**src/rtl/prod_accumulator_pkg.sv**
```systemverilog
// Shared types and constants for the product accumulator slice.
package prod_accumulator_pkg;

    localparam int unsigned PROD_W = 6;

    typedef enum logic [1:0] {
        PA_IDLE = 2'd0,
        PA_ACC  = 2'd1,
        PA_DONE = 2'd2
    } pa_state_t;

endpackage

```
**src/rtl/prod_acc_add.sv**
```systemverilog
// Combinational accumulator adder: acc + zero-extended product.
// Build option PROD_ACC_SAT_EN selects saturation on carry instead of wrap.
module prod_acc_add
    import prod_accumulator_pkg::*;
#(
    parameter int unsigned ACC_W = 10
) (
    input  logic [ACC_W-1:0]  acc,
    input  logic [PROD_W-1:0] prod,
    output logic [ACC_W-1:0]  next_acc,
    output logic              carry
);

    logic [ACC_W:0] sum;

    // Sum at ACC_W+1 bits so the carry out is visible; select wrap or saturate.
    always_comb begin
        sum   = {1'b0, acc} + (ACC_W+1)'(prod);
        carry = sum[ACC_W];
`ifdef PROD_ACC_SAT_EN
        next_acc = carry ? {ACC_W{1'b1}} : sum[ACC_W-1:0];
`else
        next_acc = sum[ACC_W-1:0];
`endif
    end

endmodule

```
**src/rtl/prod_accumulator.sv**
```systemverilog
// Batch accumulator behind the 3-bit array multiplier: sums products per
// batch and hands the total, term count and overflow flag downstream.
// Optional macro: PROD_ACC_SAT_EN (saturate accumulator on carry).
module prod_accumulator
    import prod_accumulator_pkg::*;
#(
    parameter  int unsigned ACC_W     = 10,
    parameter  int unsigned MAX_TERMS = 16,
    localparam int unsigned CNT_W     = $clog2(MAX_TERMS + 1)
) (
    input  logic              clk,
    input  logic              rst_n,
    input  logic              in_valid,
    output logic              in_ready,
    input  logic [PROD_W-1:0] in_prod,
    input  logic              in_last,
    output logic              out_valid,
    input  logic              out_ready,
    output logic [ACC_W-1:0]  out_sum,
    output logic [CNT_W-1:0]  out_terms,
    output logic              out_ovf
);

    pa_state_t        state;
    logic [ACC_W-1:0] acc;
    logic [CNT_W-1:0] cnt;
    logic             ovf;
    logic             valid_q;

    logic [ACC_W-1:0] next_acc;
    logic             carry;
    logic [CNT_W-1:0] cnt_inc;
    logic             accept;
    logic             term_last;

    prod_acc_add #(
        .ACC_W(ACC_W)
    ) u_add (
        .acc      (acc),
        .prod     (in_prod),
        .next_acc (next_acc),
        .carry    (carry)
    );

    // Ready whenever not holding a result; held low during reset.
    assign in_ready  = rst_n && (state != PA_DONE);
    assign accept    = in_valid && in_ready;
    assign cnt_inc   = cnt + CNT_W'(1);
    assign term_last = in_last || (cnt_inc == CNT_W'(MAX_TERMS));

    // Batch FSM with accumulator, term counter and overflow flag.
    always_ff @(posedge clk or negedge rst_n) begin
        if (!rst_n) begin
            state   <= PA_IDLE;
            acc     <= '0;
            cnt     <= '0;
            ovf     <= 1'b0;
            valid_q <= 1'b0;
        end else begin
            case (state)
                PA_IDLE, PA_ACC: begin
                    if (accept) begin
                        acc <= next_acc;
                        cnt <= cnt_inc;
                        ovf <= ovf | carry;
                        if (term_last) begin
                            state   <= PA_DONE;
                            valid_q <= 1'b1;
                        end else begin
                            state <= PA_ACC;
                        end
                    end
                end
                PA_DONE: begin
                    if (out_ready) begin
                        state   <= PA_IDLE;
                        acc     <= '0;
                        cnt     <= '0;
                        ovf     <= 1'b0;
                        valid_q <= 1'b0;
                    end
                end
                default: begin
                    state   <= PA_IDLE;
                    acc     <= '0;
                    cnt     <= '0;
                    ovf     <= 1'b0;
                    valid_q <= 1'b0;
                end
            endcase
        end
    end

    assign out_valid = valid_q;
    assign out_sum   = acc;
    assign out_terms = cnt;
    assign out_ovf   = ovf;

endmodule

```
**config.mk**
```make
export PLATFORM = ihp-sg13g2
export DESIGN_NAME = prod_accumulator
export DESIGN_NICKNAME = d
export VERILOG_FILES = /design/src/rtl/prod_accumulator_pkg.sv /design/src/rtl/prod_acc_add.sv /design/src/rtl/prod_accumulator.sv
export SDC_FILE = /design/constraint.sdc
export NUM_CORES = 1
export LEC_CHECK = 0
export BUFFER_PORTS_ARGS = -buffer_cell sg13g2_buf_2
export CORE_MARGIN = 20
export CORE_UTILIZATION = 36
export CTS_CLUSTER_DIAMETER = 80
export DETAILED_ROUTE_END_ITERATION = 10
export GPL_TIMING_DRIVEN = 0
export HOLD_SLACK_MARGIN = 0.06
export PLACE_DENSITY = 0.67
export SYNTH_ARGS = -nofsm -noshare
export SYNTH_HDL_FRONTEND = slang
export SYNTH_HIERARCHICAL = 1
export SYNTH_SLANG_ARGS = --single-unit
```
**constraint.sdc**
```tcl
create_clock -name clk -period 1.3 [get_ports clk]
set_clock_uncertainty 0.05 [all_clocks]
set_input_delay 0.065 -clock clk [delete_from_list [all_inputs] [get_ports clk]]
set_output_delay 0.065 -clock clk [all_outputs]
set_load 0.005 [all_outputs]
```
-- After elaboration in Yosys (flattened, before gate mapping)
Cells that the tools add are included.
- word-level logic and storage cells: 38
- flip-flop bits (word level): 19
- output and inout port bits: 18
- bits of input ports: 11
- add/sub/neg operators: 2
- bitwise gates (word level): 1
- reductions and logical operators: 7
- equal/unequal tests: 7
- mux-type cells: 16
- operator list (cell ; count):
    2-to-1 mux 10 bit ; 2
    case mux 10 bit (2 select lines) ; 1
    adder 10 x 6 -> 11 bit ; 1
    2-to-1 mux 5 bit ; 2
    case mux 5 bit (2 select lines) ; 1
    != test 2 bit (second input constant) ; 4
    2-to-1 mux 2 bit ; 3
    adder 5 x 1 -> 5 bit (second input constant) ; 1
    equality test 5 bit (second input constant) ; 1
    2-to-1 mux 1 bit ; 4
    case mux 1 bit (2 select lines) ; 2
    case mux 2 bit (2 select lines) ; 1
    AND reduction 3 bit ; 1
    equality test 2 x 1 -> 1 bit (second input constant) ; 1
    equality test 2 bit (second input constant) ; 1
    logical AND 1 bit ; 2
    logical NOT 2 bit ; 1
    AND reduction 2 bit ; 1
    OR reduction 2 bit ; 1
    logical OR 1 bit ; 1
    OR 1 bit ; 1

-- Longest topological paths before layout
Gate-level depths: netlist of the first run.
- word-level depth: 6
- depth in mapped cells: 9
- gate-level depth less buffers: 9

-- Cells and area by module
The synthesis of the first run kept the hierarchy.
- modules (own cells, without submodules) (module ; cells each ; area each (µm²) ; instances ; sequential area each (µm²)):
    prod_accumulator ; 90 ; 1701.9 ; 1 ; 930.8
    prod_acc_add ; 50 ; 526.1 ; 1 ; 0.0

-- Least setup slack after synthesis of the first run
No wires, ideal clock.
- path kind: register to register
- from: reg acc[1] (netlist: out_sum[1])
- to: reg acc[9] (netlist: out_sum[9])
- slack: -219 ps
- cell stages (with the launch flop): 9
- arrival: 1351 ps
- path buffers: 0
- cells stage by stage: dfrbpq_1 -> nand4_1 -> and4_1 -> a221oi_1 -> a21oi_1 -> or4_1 -> a22oi_1 -> nor2b_1 -> mux2_1
- longest elaborated chain between the ends: 3
- ends and longest elaborated chain (element ; RTL line ; RTL):
    start: declaration ; prod_accumulator.sv:25 ; logic [ACC_W-1:0] acc;
    start signal: assignment ; prod_accumulator.sv:63 ; acc <= next_acc;
    adder 10 x 6 -> 11 bit ; prod_acc_add.sv:18 ; sum = {1'b0, acc} + (ACC_W+1)'(prod);
    via next_acc[9] ; prod_accumulator.sv:30 ; logic [ACC_W-1:0] next_acc;
    2-to-1 mux 10 bit ; prod_accumulator.sv:62 ; if (accept) begin
    case mux 10 bit (2 select lines) ; prod_accumulator.sv:60 ; case (state)
The timed path passes the listed nets, and every way through them passes these cells. The select of a mux whose other input is x is not followed.
A chain may end at the register's enable or synchronous reset.

-- Worst setup path in the final report of the first run
- from: reg acc[0] (netlist: out_sum[0])
- to: reg acc[9] (netlist: out_sum[9])
The elaborated chain is that of the path after synthesis.

==> metrics.md, run 1 <==
| Metric | Value |
|---|---|
| Crit-path max FO | `6` |
| Failing checks | `negative setup slack` |
| Initial antenna violation count | `0` |
| Worst Hold Class | `input port to register` |
| Final wirelength | `4480 microns` |
| DR iter-0 viols | `59` |
| Routed via count | `1,133` |
| DRT antenna net count | `0` |
| Cells after synthesis | `140` |
| Pint | `1.86 mW` |
| VDD IR max | `4650 uV` |
| ANT cells | `0` |
| Synth cell types | `28` |
| Max-Cap Viols | `0` |
| Residual DRC count | `0` |
| Worst-margin pin slew | `0.386 ns` |
| Post-synth top cells | `dfrbpq_1, nand2_1, mux2_1, nor2b_1, xnor2_1` |
| Sequential-to-total area share from yosys stat | `41.8%` |
| Clk Latency, worst-skew pair | `0.19 ns` |
| R2R Setup Slk | `-0.21 ns` |
| Leak pwr | `210 nW` |
| Critical Path Source | `out_sum[0]` |
| Max-fanout violation count | `0` |
| Syn_area_per_cell | `15.9 sq um` |
| Vias in the first global route | `1,148` |
| Min cycle time layout | `1.51 ns` |
| Metal3 WL | `1910 microns` |
| WHS | `0.108 ns` |
| Reg clk slew, reported paths | `0.05 ns` |
| Routability cong. | `0.489` |
| Total power per unit cell area | `905 nW/um^2` |
| Initial core utilization | `37.7%` |
| Area Overhead vs Synth | `27.6%` |
| Nets | `207` |
| DR vias/cell | `5.75` |
| Area of the multi-input gates | `1220 sq um` |
| Switching share of power | `27.6%` |
| RSZ-0062 raised after global routing | `yes` |
| Tapcells | `0` |
| DR WL/cell | `22.7 microns` |
| Hold_sp | `out_ready` |
| Status | `finished with violations` |
| FF+latch count, synth | `19` |
| Area leader, netlist | `dfrbpq_1` |
| Final slew viol count | `0` |
| I/O pins | `29` |
| GR Util All Layers | `4.52%` |
| HPWL Detailed | `3440 microns` |
| First-pass GRT wire length | `7070 microns` |
| Number of I/O port buffers | `28` |
| Combinational power share | `40.2%` |
| Worst Setup Path Type | `register to register` |
| Worst setup SP type | `register` |
| Count leader, synth | `dfrbpq_1` |
| Final Hold Vio Count | `0` |
| Syn nets | `151` |
| Final setup viols | `7` |
| CTS root buf | `buf_4` |
| CORE AREA | `5910 sq um` |
| CTS tree | `done` |
| Clock Tree Buf Depth | `2` |
| Num CTS Buffers | `5` |
| Clock sinks | `19` |
| Overflow after GRT | `0` |
| Max frequency | `0.660 GHz` |
| Fillers | `344` |
| DIE AREA | `14,100 sq um` |
| Placed Instance Area | `2540 sq um` |
| Largest net degree at the start of global routing | `9` |
| Clk pwr share | `11.8%` |
| Main synth FF type | `dfrbpq_1` |
| Core Rows | `20` |
| Metal4 Wirelength | `67 microns` |
| Relative slew slack | `84.6%` |
| Area contributors post-synth | `dfrbpq_1, mux2_1, xnor2_1` |
| Seq pwr share | `48.0%` |
| Die Wd | `119 microns` |
| Final WS setup | `-0.215 ns` |
| Design area | `2840 sq um` |
| Crit. End Element | `register` |
| Overall die height | `119 microns` |
| Pre-Repair DR Iteration Count | `4` |
| Switching power | `709 uW` |
| Critical Path AT | `1.53 ns` |
| R2r startpoint | `out_sum[0]` |
| Worst Path Required | `1.32 ns` |
| Yosys warns | `4` |
| Crit share post-route | `117%` |
| # H-tree levels | `2` |
| WL Metal2 | `2500 microns` |
| Synth top area share | `41.8%` |
| FF/Latch Area | `936 sq um` |
| Mapped cell area | `2230 sq um` |
| Share of post-route cells with drive strength above 1 | `28.9%` |
-- power groups by stage --
stage | logic, mW | clock network, mW | registers, mW
after floorplan | 0.598 | 0 | 1.23
after detailed placement | 0.868 | 0 | 1.27
after CTS | 0.978 | 0.309 | 1.24
final | 1.03 | 0.303 | 1.23
after global routing | 1.13 | 0.327 | 1.26
after global placement | 0.837 | 0 | 1.25
-- path summary, 6_finish.rpt --
check	endpoint	cells after the start
min in group asynchronous	out_valid	2
hold reg to reg	out_valid	2
setup / recovery	out_sum[9]	9
hold / removal	out_terms[4]	4
max in group asynchronous	out_terms[0]	3
setup reg to reg	out_sum[9]	9
-- placed cells by master, fill, tap and decap left out, types with 4 or more instances in the layout --
cell type	synthesis	final
nor2_1	7	6
buf_8	2	4
mux2_1	11	11
a21oi_1	5	4
buf_2	1	31
inv_1	10	10
buf_4	0	7
nor2b_1	11	9
dfrbpq_1	19	16
nand4_1	4	4
o21ai_1	9	9
nand3_1	4	4
xnor2_1	11	11
nand2_1	13	11
buf_1	1	16
-- per-layer routing --
metal | track usage [%] | vias up | part of all wire [%]
Metal5 | 0 | - | 0
Metal4 | 0 | 0 | 1.5
Metal3 | 6.81 | 14 | 43
Metal2 | 12.0 | 513 | 56
Metal1 | - | 606 | -
-- flip-flops by register name, indices dropped and copies added, names as in the netlist --
register,count
out_terms,5
out_valid,1
state,2
out_sum,10
out_ovf,1
-- logic make-up after synthesis --
group | count (synthesis) | share of synthesized area (%)
AOI/OAI and AO/OA | 19 | 8.63
xor gates and xnor gates | 14 | 9.12
buffers and inverters | 14 | 5.29
DFF | 19 | 41.8
muxes | 11 | 8.96
and+or+nand+nor | 63 | 26.2
-- final cells by class --
type | count | area share [%]
Timing Repair Buffer | 49 | 16.7
Multi-Input combinational cell | 107 | 42.9
Clock inverter | 1 | 0.191
Sequential cell | 19 | 32.9
Buffer | 4 | 2.23
Inverter | 10 | 1.98
Clock buffer | 7 | 3.06
-- timing repair --
| action | 4_1_cts | 5_1_grt |
|---|---|---|
| pin swaps | 4 | 5 |
| setup endpoints to repair | 12 | 11 |
| gates resized for setup | 9 | 10 |
| hold endpoints to repair | 3 | 0 |
| setup buffers | 10 | 2 |
| hold buffers | 2 | 0 |
-- worst max-delay path, cell delays in order (launching register included) --
cell and delay [ns]:
dfrbpq_2 0.21, nand4_1 0.12, and4_1 0.11, a221oi_1 0.13
buf_2 0.12, o21ai_1 0.11, or4_1 0.22, a22oi_1 0.10
nor2b_1 0.12, mux2_1 0.09
-- per-stage QoR --
stage / setup slack [ns] / total power [mW] / TNS, ns / cells / util [%]
floorplan: -0.159 / 1.83 / -0.596 / 140 / -
global placement: -0.301 / 2.09 / -1.42 / 168 / 42.1
detailed placement: -0.447 / 2.13 / -4.75 / 175 / 42.9
CTS: -0.200 / 2.53 / -0.830 / 195 / 47.0
global route: -0.288 / 2.72 / -1.59 / 197 / 48.1
finish: -0.215 / 2.57 / -0.909 / 197 / 48.1
(Power assumes the default switching activity.)
==> run 2, diff against run 1 <==
SETUP_SLACK_MARGIN = 0.3   (was default)
==> metrics.md, run 2 (synthesis results as in run 1) <==
| Metric | Value |
|---|---|
| Largest net degree at the start of global routing | `9` |
| DR iter-0 viols | `50` |
| R2r startpoint | `out_sum[1]` |
| Pre-Repair DR Iteration Count | `4` |
| Worst-path cell chain | `nand4_1 -> and4_1 -> a221oi_1 -> buf_2 -> o21ai_1 -> buf_1 -> or3_1 -> xnor2_1 -> nor2b_1 -> mux2_1` |
| Core Rows | `20` |
| Final setup viols | `6` |
| Initial antenna violation count | `0` |
| Commonest non-fill, non-tap cell in the layout | `buf_2` |
| Hold worst-path end | `out_terms[4]` |
| Failing checks | `negative setup slack` |
| Tapcells | `0` |
| I/O pins | `29` |
| DR vias/cell | `5.60` |
| Initial core utilization | `37.7%` |
| First-pass GRT wire length | `7500 microns` |
| Worst-margin pin slew | `0.249 ns` |
| ANT cells | `0` |
| Max frequency | `0.659 GHz` |
| Routed via count | `1,227` |
| Worst Path Required | `1.32 ns` |
| Final slew viol count | `0` |
| Reg clk slew, reported paths | `0.04 ns` |
| Relative slew slack | `90.1%` |
| Area Overhead vs Synth | `45.9%` |
| Crit share post-route | `117%` |
| GR Util All Layers | `4.82%` |
| DRT antenna net count | `0` |
| Min cycle time layout | `1.52 ns` |
| Critical-path top delay cell | `dfrbpq_2` |
| Metal2 usage | `13.1%` |
| Overall die height | `119 microns` |
| Commonest non-fill, non-tap cells in the layout | `buf_2, buf_1, dfrbpq_1` |
| Routability cong. | `0.484` |
| Residual DRC count | `0` |
| CORE AREA | `5910 sq um` |
| Worst setup SP type | `register` |
| GR Util Metal4 | `0%` |
| Crit. End Element | `register` |
| Die Wd | `119 microns` |
| Hold_sp | `out_ready` |
| Critical Path AT | `1.54 ns` |
| # H-tree levels | `2` |
| GR Layer Usage Metal3 | `6.99%` |
| Max reg flops | `10` |
| Clock sinks | `19` |
| Number of I/O port buffers | `28` |
| Final wirelength | `4990 microns` |
| HPWL Detailed | `3310 microns` |
| Share of post-route cells with drive strength above 1 | `33.3%` |
| Total power | `2.77 mW` |
| GR peak layer | `Metal2` |
| Worst R2R End | `out_sum[8]` |
| Delay-heaviest family, CP | `simple AND/OR/NAND/NOR gates` |
| Total power per unit cell area | `853 nW/um^2` |
| RSZ-0062 raised after global routing | `yes` |
| Status | `finished with violations` |
| R2R Setup Slk | `-0.22 ns` |
| Max-fanout violation count | `0` |
| Slowest stage delay, CP | `0.21 ns` |
| Max-Cap Viols | `0` |
| Clk Latency, worst-skew pair | `0.19 ns` |
| CTS tree | `done` |
| Final Hold Vio Count | `0` |
| Crit-path max FO | `4` |
| Overflow after GRT | `0` |
| WHS Path Cells | `4` |
| Setup TNS | `-1.08 ns` |
| Nets | `229` |
| Final WS setup | `-0.218 ns` |
| Worst Hold Class | `input port to register` |
| Clock Tree Buf Depth | `2` |
| Vias in the first global route | `1,159` |
| Num CTS Buffers | `5` |
| Crit path buf inv count | `2` |
| DIE AREA | `14,100 sq um` |
| Worst Setup Path Type | `register to register` |
| R2R depth | `10` |
| DR WL/cell | `22.8 microns` |
| CTS root buf | `buf_4` |
| Leak pwr | `192 nW` |
| VDD IR max | `5150 uV` |
run 2: worst max-delay path by stage:
| stage | startpoint | end | slack (ns) | depth (start not counted) |
|---|---|---|---|---|
| finish | out_sum[1] | out_sum[8] | -0.22 | 10 |
| global route | out_sum[0] | out_ovf | -0.30 | 11 |
| CTS | out_sum[0] | out_sum[9] | -0.15 | 9 |
| floorplan | out_sum[1] | out_sum[9] | -0.15 | 8 |
| global placement | out_sum[1] | out_sum[9] | -0.29 | 8 |
| detailed placement | rst_n | out_sum[3] | -0.43 | 10 |
run 2: area by class of cell:
cell class | instances | area (sq um)
Buffer | 4 | 102
Clock buffer | 7 | 87.1
Inverter | 10 | 56.2
Timing Repair Buffer | 71 | 831
Fill cell | 339 | 2660
Sequential cell | 19 | 936
Clock inverter | 1 | 5.44
Multi-Input combinational cell | 107 | 1230
run 2: stage by stage:
step           setup WS, ns  cell area, sq um  hold slack [ns]  cells  util, %
2_1_floorplan        -0.152              2240            0.112    140        -
3_3_place_gp         -0.288              2490            0.228    168     42.1
3_5_place_dp         -0.433              2540            0.206    175     42.9
4_1_cts              -0.148              2990           0.0850    205     50.6
5_1_grt              -0.297              3250            0.107    219     55.0
6_report             -0.218              3250            0.101    219     55.0
run 2: worst min-delay path, stage by stage:
cell,delay (ns)
buf_2,0.06
nor2_1,0.03
nand3_1,0.04
nand4_1,0.10
run 2: metal layers:
metal	part of all wire, %	wire (microns)	vias up
Metal3	39	1970	34
Metal4	2.4	122	0
Metal1	-	-	651
Metal5	0	0	-
Metal2	58	2900	542
run 2: power breakdown:
part,switching [mW],internal [mW],total (mW)
logic,0.473,0.753,1.23
clock network,0.151,0.161,0.312
registers,0.152,1.08,1.23
total,0.776,2.00,2.77
run 2: timing repair:
| action | CTS | global route |
|---|---|---|
| pin swaps | 8 | 8 |
| hold endpoints to repair | 3 | 0 |
| setup buffers | 20 | 14 |
| endpoints found under the setup margin | 19 | 16 |
| hold buffers | 2 | 0 |
| gates resized for setup | 27 | 19 |
| gates cloned | 0 | 0 |
==> run 3, diff against run 2 <==
PLACE_DENSITY = 0.64   (was 0.67)
clock period = 1.8 ns   (was 1.3 ns; I/O delays follow)
==> metrics.md, run 3 (synthesis results as in run 1) <==
| Metric | Value |
|---|---|
| Crit. End Element | `register` |
| Critical Path AT | `1.59 ns` |
| Crit-path max FO | `6` |
| Worst R2R End | `out_sum[3]` |
| Core Rows | `20` |
| Worst-path cell chain | `nand4_1 -> and4_1 -> buf_1 -> buf_1 -> buf_1 -> buf_1 -> buf_1 -> buf_1 -> buf_1 -> buf_1 -> or2_1 -> xnor2_1 -> nor2b_1 -> mux2_1` |
| Max-fanout violation count | `0` |
| WHS Path Cells | `4` |
| Max frequency | `0.639 GHz` |
| First-pass GRT wire length | `7080 microns` |
| Critical-path top delay cell | `dfrbpq_2` |
| Total power | `1.82 mW` |
| R2r startpoint | `out_sum[0]` |
| R2R depth | `14` |
| Initial antenna violation count | `0` |
| Layout Cells excl Fill | `199` |
| # H-tree levels | `2` |
| I/O pins | `29` |
| Status | `finished, final reports clean` |
| Initial core utilization | `37.7%` |
| Area Overhead vs Synth | `25.6%` |
| Worst Path Required | `1.82 ns` |
| DR WL/cell | `23.1 microns` |
| Final setup viols | `0` |
| Clock Tree Buf Depth | `2` |
| Final slew viol count | `0` |
| ANT cells | `0` |
| WHS | `0.116 ns` |
| Min cycle time layout | `1.56 ns` |
| Worst-margin pin slew | `0.384 ns` |
| Final wirelength | `4610 microns` |
| Routability cong. | `0.488` |
| HPWL Detailed | `3380 microns` |
| Reg clk slew, reported paths | `0.04 ns` |
| DRT antenna net count | `0` |
| Nets | `209` |
| Post-layout util | `47.3%` |
| Total power per unit cell area | `649 nW/um^2` |
| Overflow after GRT | `0` |
| Slowest stage delay, CP | `0.22 ns` |
| Max reg flops | `10` |
| Number of I/O port buffers | `28` |
| Largest net degree at the start of global routing | `9` |
| RSZ-0062 raised after global routing | `yes` |
| Clock sinks | `19` |
| Hold worst-path end | `out_terms[4]` |
| Relative slew slack | `84.7%` |
| VDD IR max | `4920 uV` |
| CORE AREA | `5910 sq um` |
| Hold_sp | `out_ready` |
| GR Util All Layers | `4.54%` |
| Commonest non-fill, non-tap cell in the layout | `buf_2` |
| DR vias/cell | `5.52` |
| DIE AREA | `14,100 sq um` |
| Crit share post-route | `86.9%` |
| Worst Hold Class | `input port to register` |
| Pre-CTS setup slack | `0.0273 ns` |
| Worst Setup Path Type | `register to register` |
| Residual DRC count | `0` |
| Design area | `2800 sq um` |
| Setup TNS | `0 ns` |
| Pre-Repair DR Iteration Count | `4` |
| Clk Latency, worst-skew pair | `0.19 ns` |
| Leak pwr | `208 nW` |
| Cell count after placement | `175` |
| Cell mode on critical path | `buf_1` |
| Final Hold Vio Count | `0` |
| Final WS setup | `0.236 ns` |
| CTS tree | `done` |
| Routed via count | `1,099` |
| Worst setup SP type | `register` |
| Max-Cap Viols | `0` |
| Die Wd | `119 microns` |
| R2R Setup Slk | `0.24 ns` |
| Num CTS Buffers | `5` |
| Commonest non-fill, non-tap cells in the layout | `buf_2, buf_1, dfrbpq_1` |
| Share of post-route cells with drive strength above 1 | `26.1%` |
| Overall die height | `119 microns` |
| Tapcells | `0` |
| Vias in the first global route | `1,153` |
| DR iter-0 viols | `49` |
| Placed Instance Area | `2530 sq um` |
| CTS root buf | `buf_4` |
==> run 3: changes by cell type in the layout (fill, tap and decap cells not counted), sizes merged <==
| cell | before | now |
|---|---|---|
| buf | 80 | 60 |
==> run 3: power breakdown <==
part	internal, mW	switching [mW]	total (mW)
clock	0.116	0.0992	0.216
combinational	0.411	0.295	0.706
sequential	0.783	0.112	0.895
==> run 3: worst max-delay path by stage <==
stage | start | endpoint | slack (ns) | cells after the start
6_report | out_sum[0] | out_sum[3] | 0.24 | 14
3_5_place_dp | rst_n | out_sum[3] | 0.03 | 10
5_1_grt | out_sum[0] | out_sum[3] | 0.14 | 14
2_1_floorplan | out_sum[0] | out_sum[9] | 0.30 | 8
4_1_cts | out_sum[0] | out_sum[9] | 0.30 | 9
3_3_place_gp | out_sum[2] | out_ovf | 0.15 | 9
==> run 3: final cells by class <==
type | count | area [sq um]
Fill cell | 365 | 3120
Multi-Input combinational cell | 107 | 1200
Sequential cell | 19 | 936
Timing Repair Buffer | 51 | 450
Clock buffer | 7 | 87.1
Buffer | 4 | 63.5
Inverter | 10 | 54.4
Clock inverter | 1 | 5.44
==> run 3: metal layers <==
layer | wire length (microns) | global-route usage (%) | share of wire [%] | up-vias
Metal1 | - | - | - | 609
Metal2 | 2650 | 11.3 | 58 | 480
Metal3 | 1880 | 7.34 | 41 | 10
Metal4 | 70 | 0 | 1.5 | 0
Metal5 | 0 | 0 | 0 | -
==> run 3: worst max-delay path: cells and delay by family (launching register included) <==
kind / cells / cell delay [ns]
flip-flops: 1 / 0.22
AND/OR/NAND/NOR: 4 / 0.45
XOR/XNOR: 1 / 0.08
buffers and inverters: 8 / 0.56
multiplexers: 1 / 0.10
==> run 3: repair_timing <==
item                                   4_1_cts  5_1_grt
pin swaps                                    3        6
setup buffers                                3       11
hold buffers                                 2        0
setup endpoints to repair                   11       12
gates resized for setup                      5        7
endpoints found under the hold margin        2        0
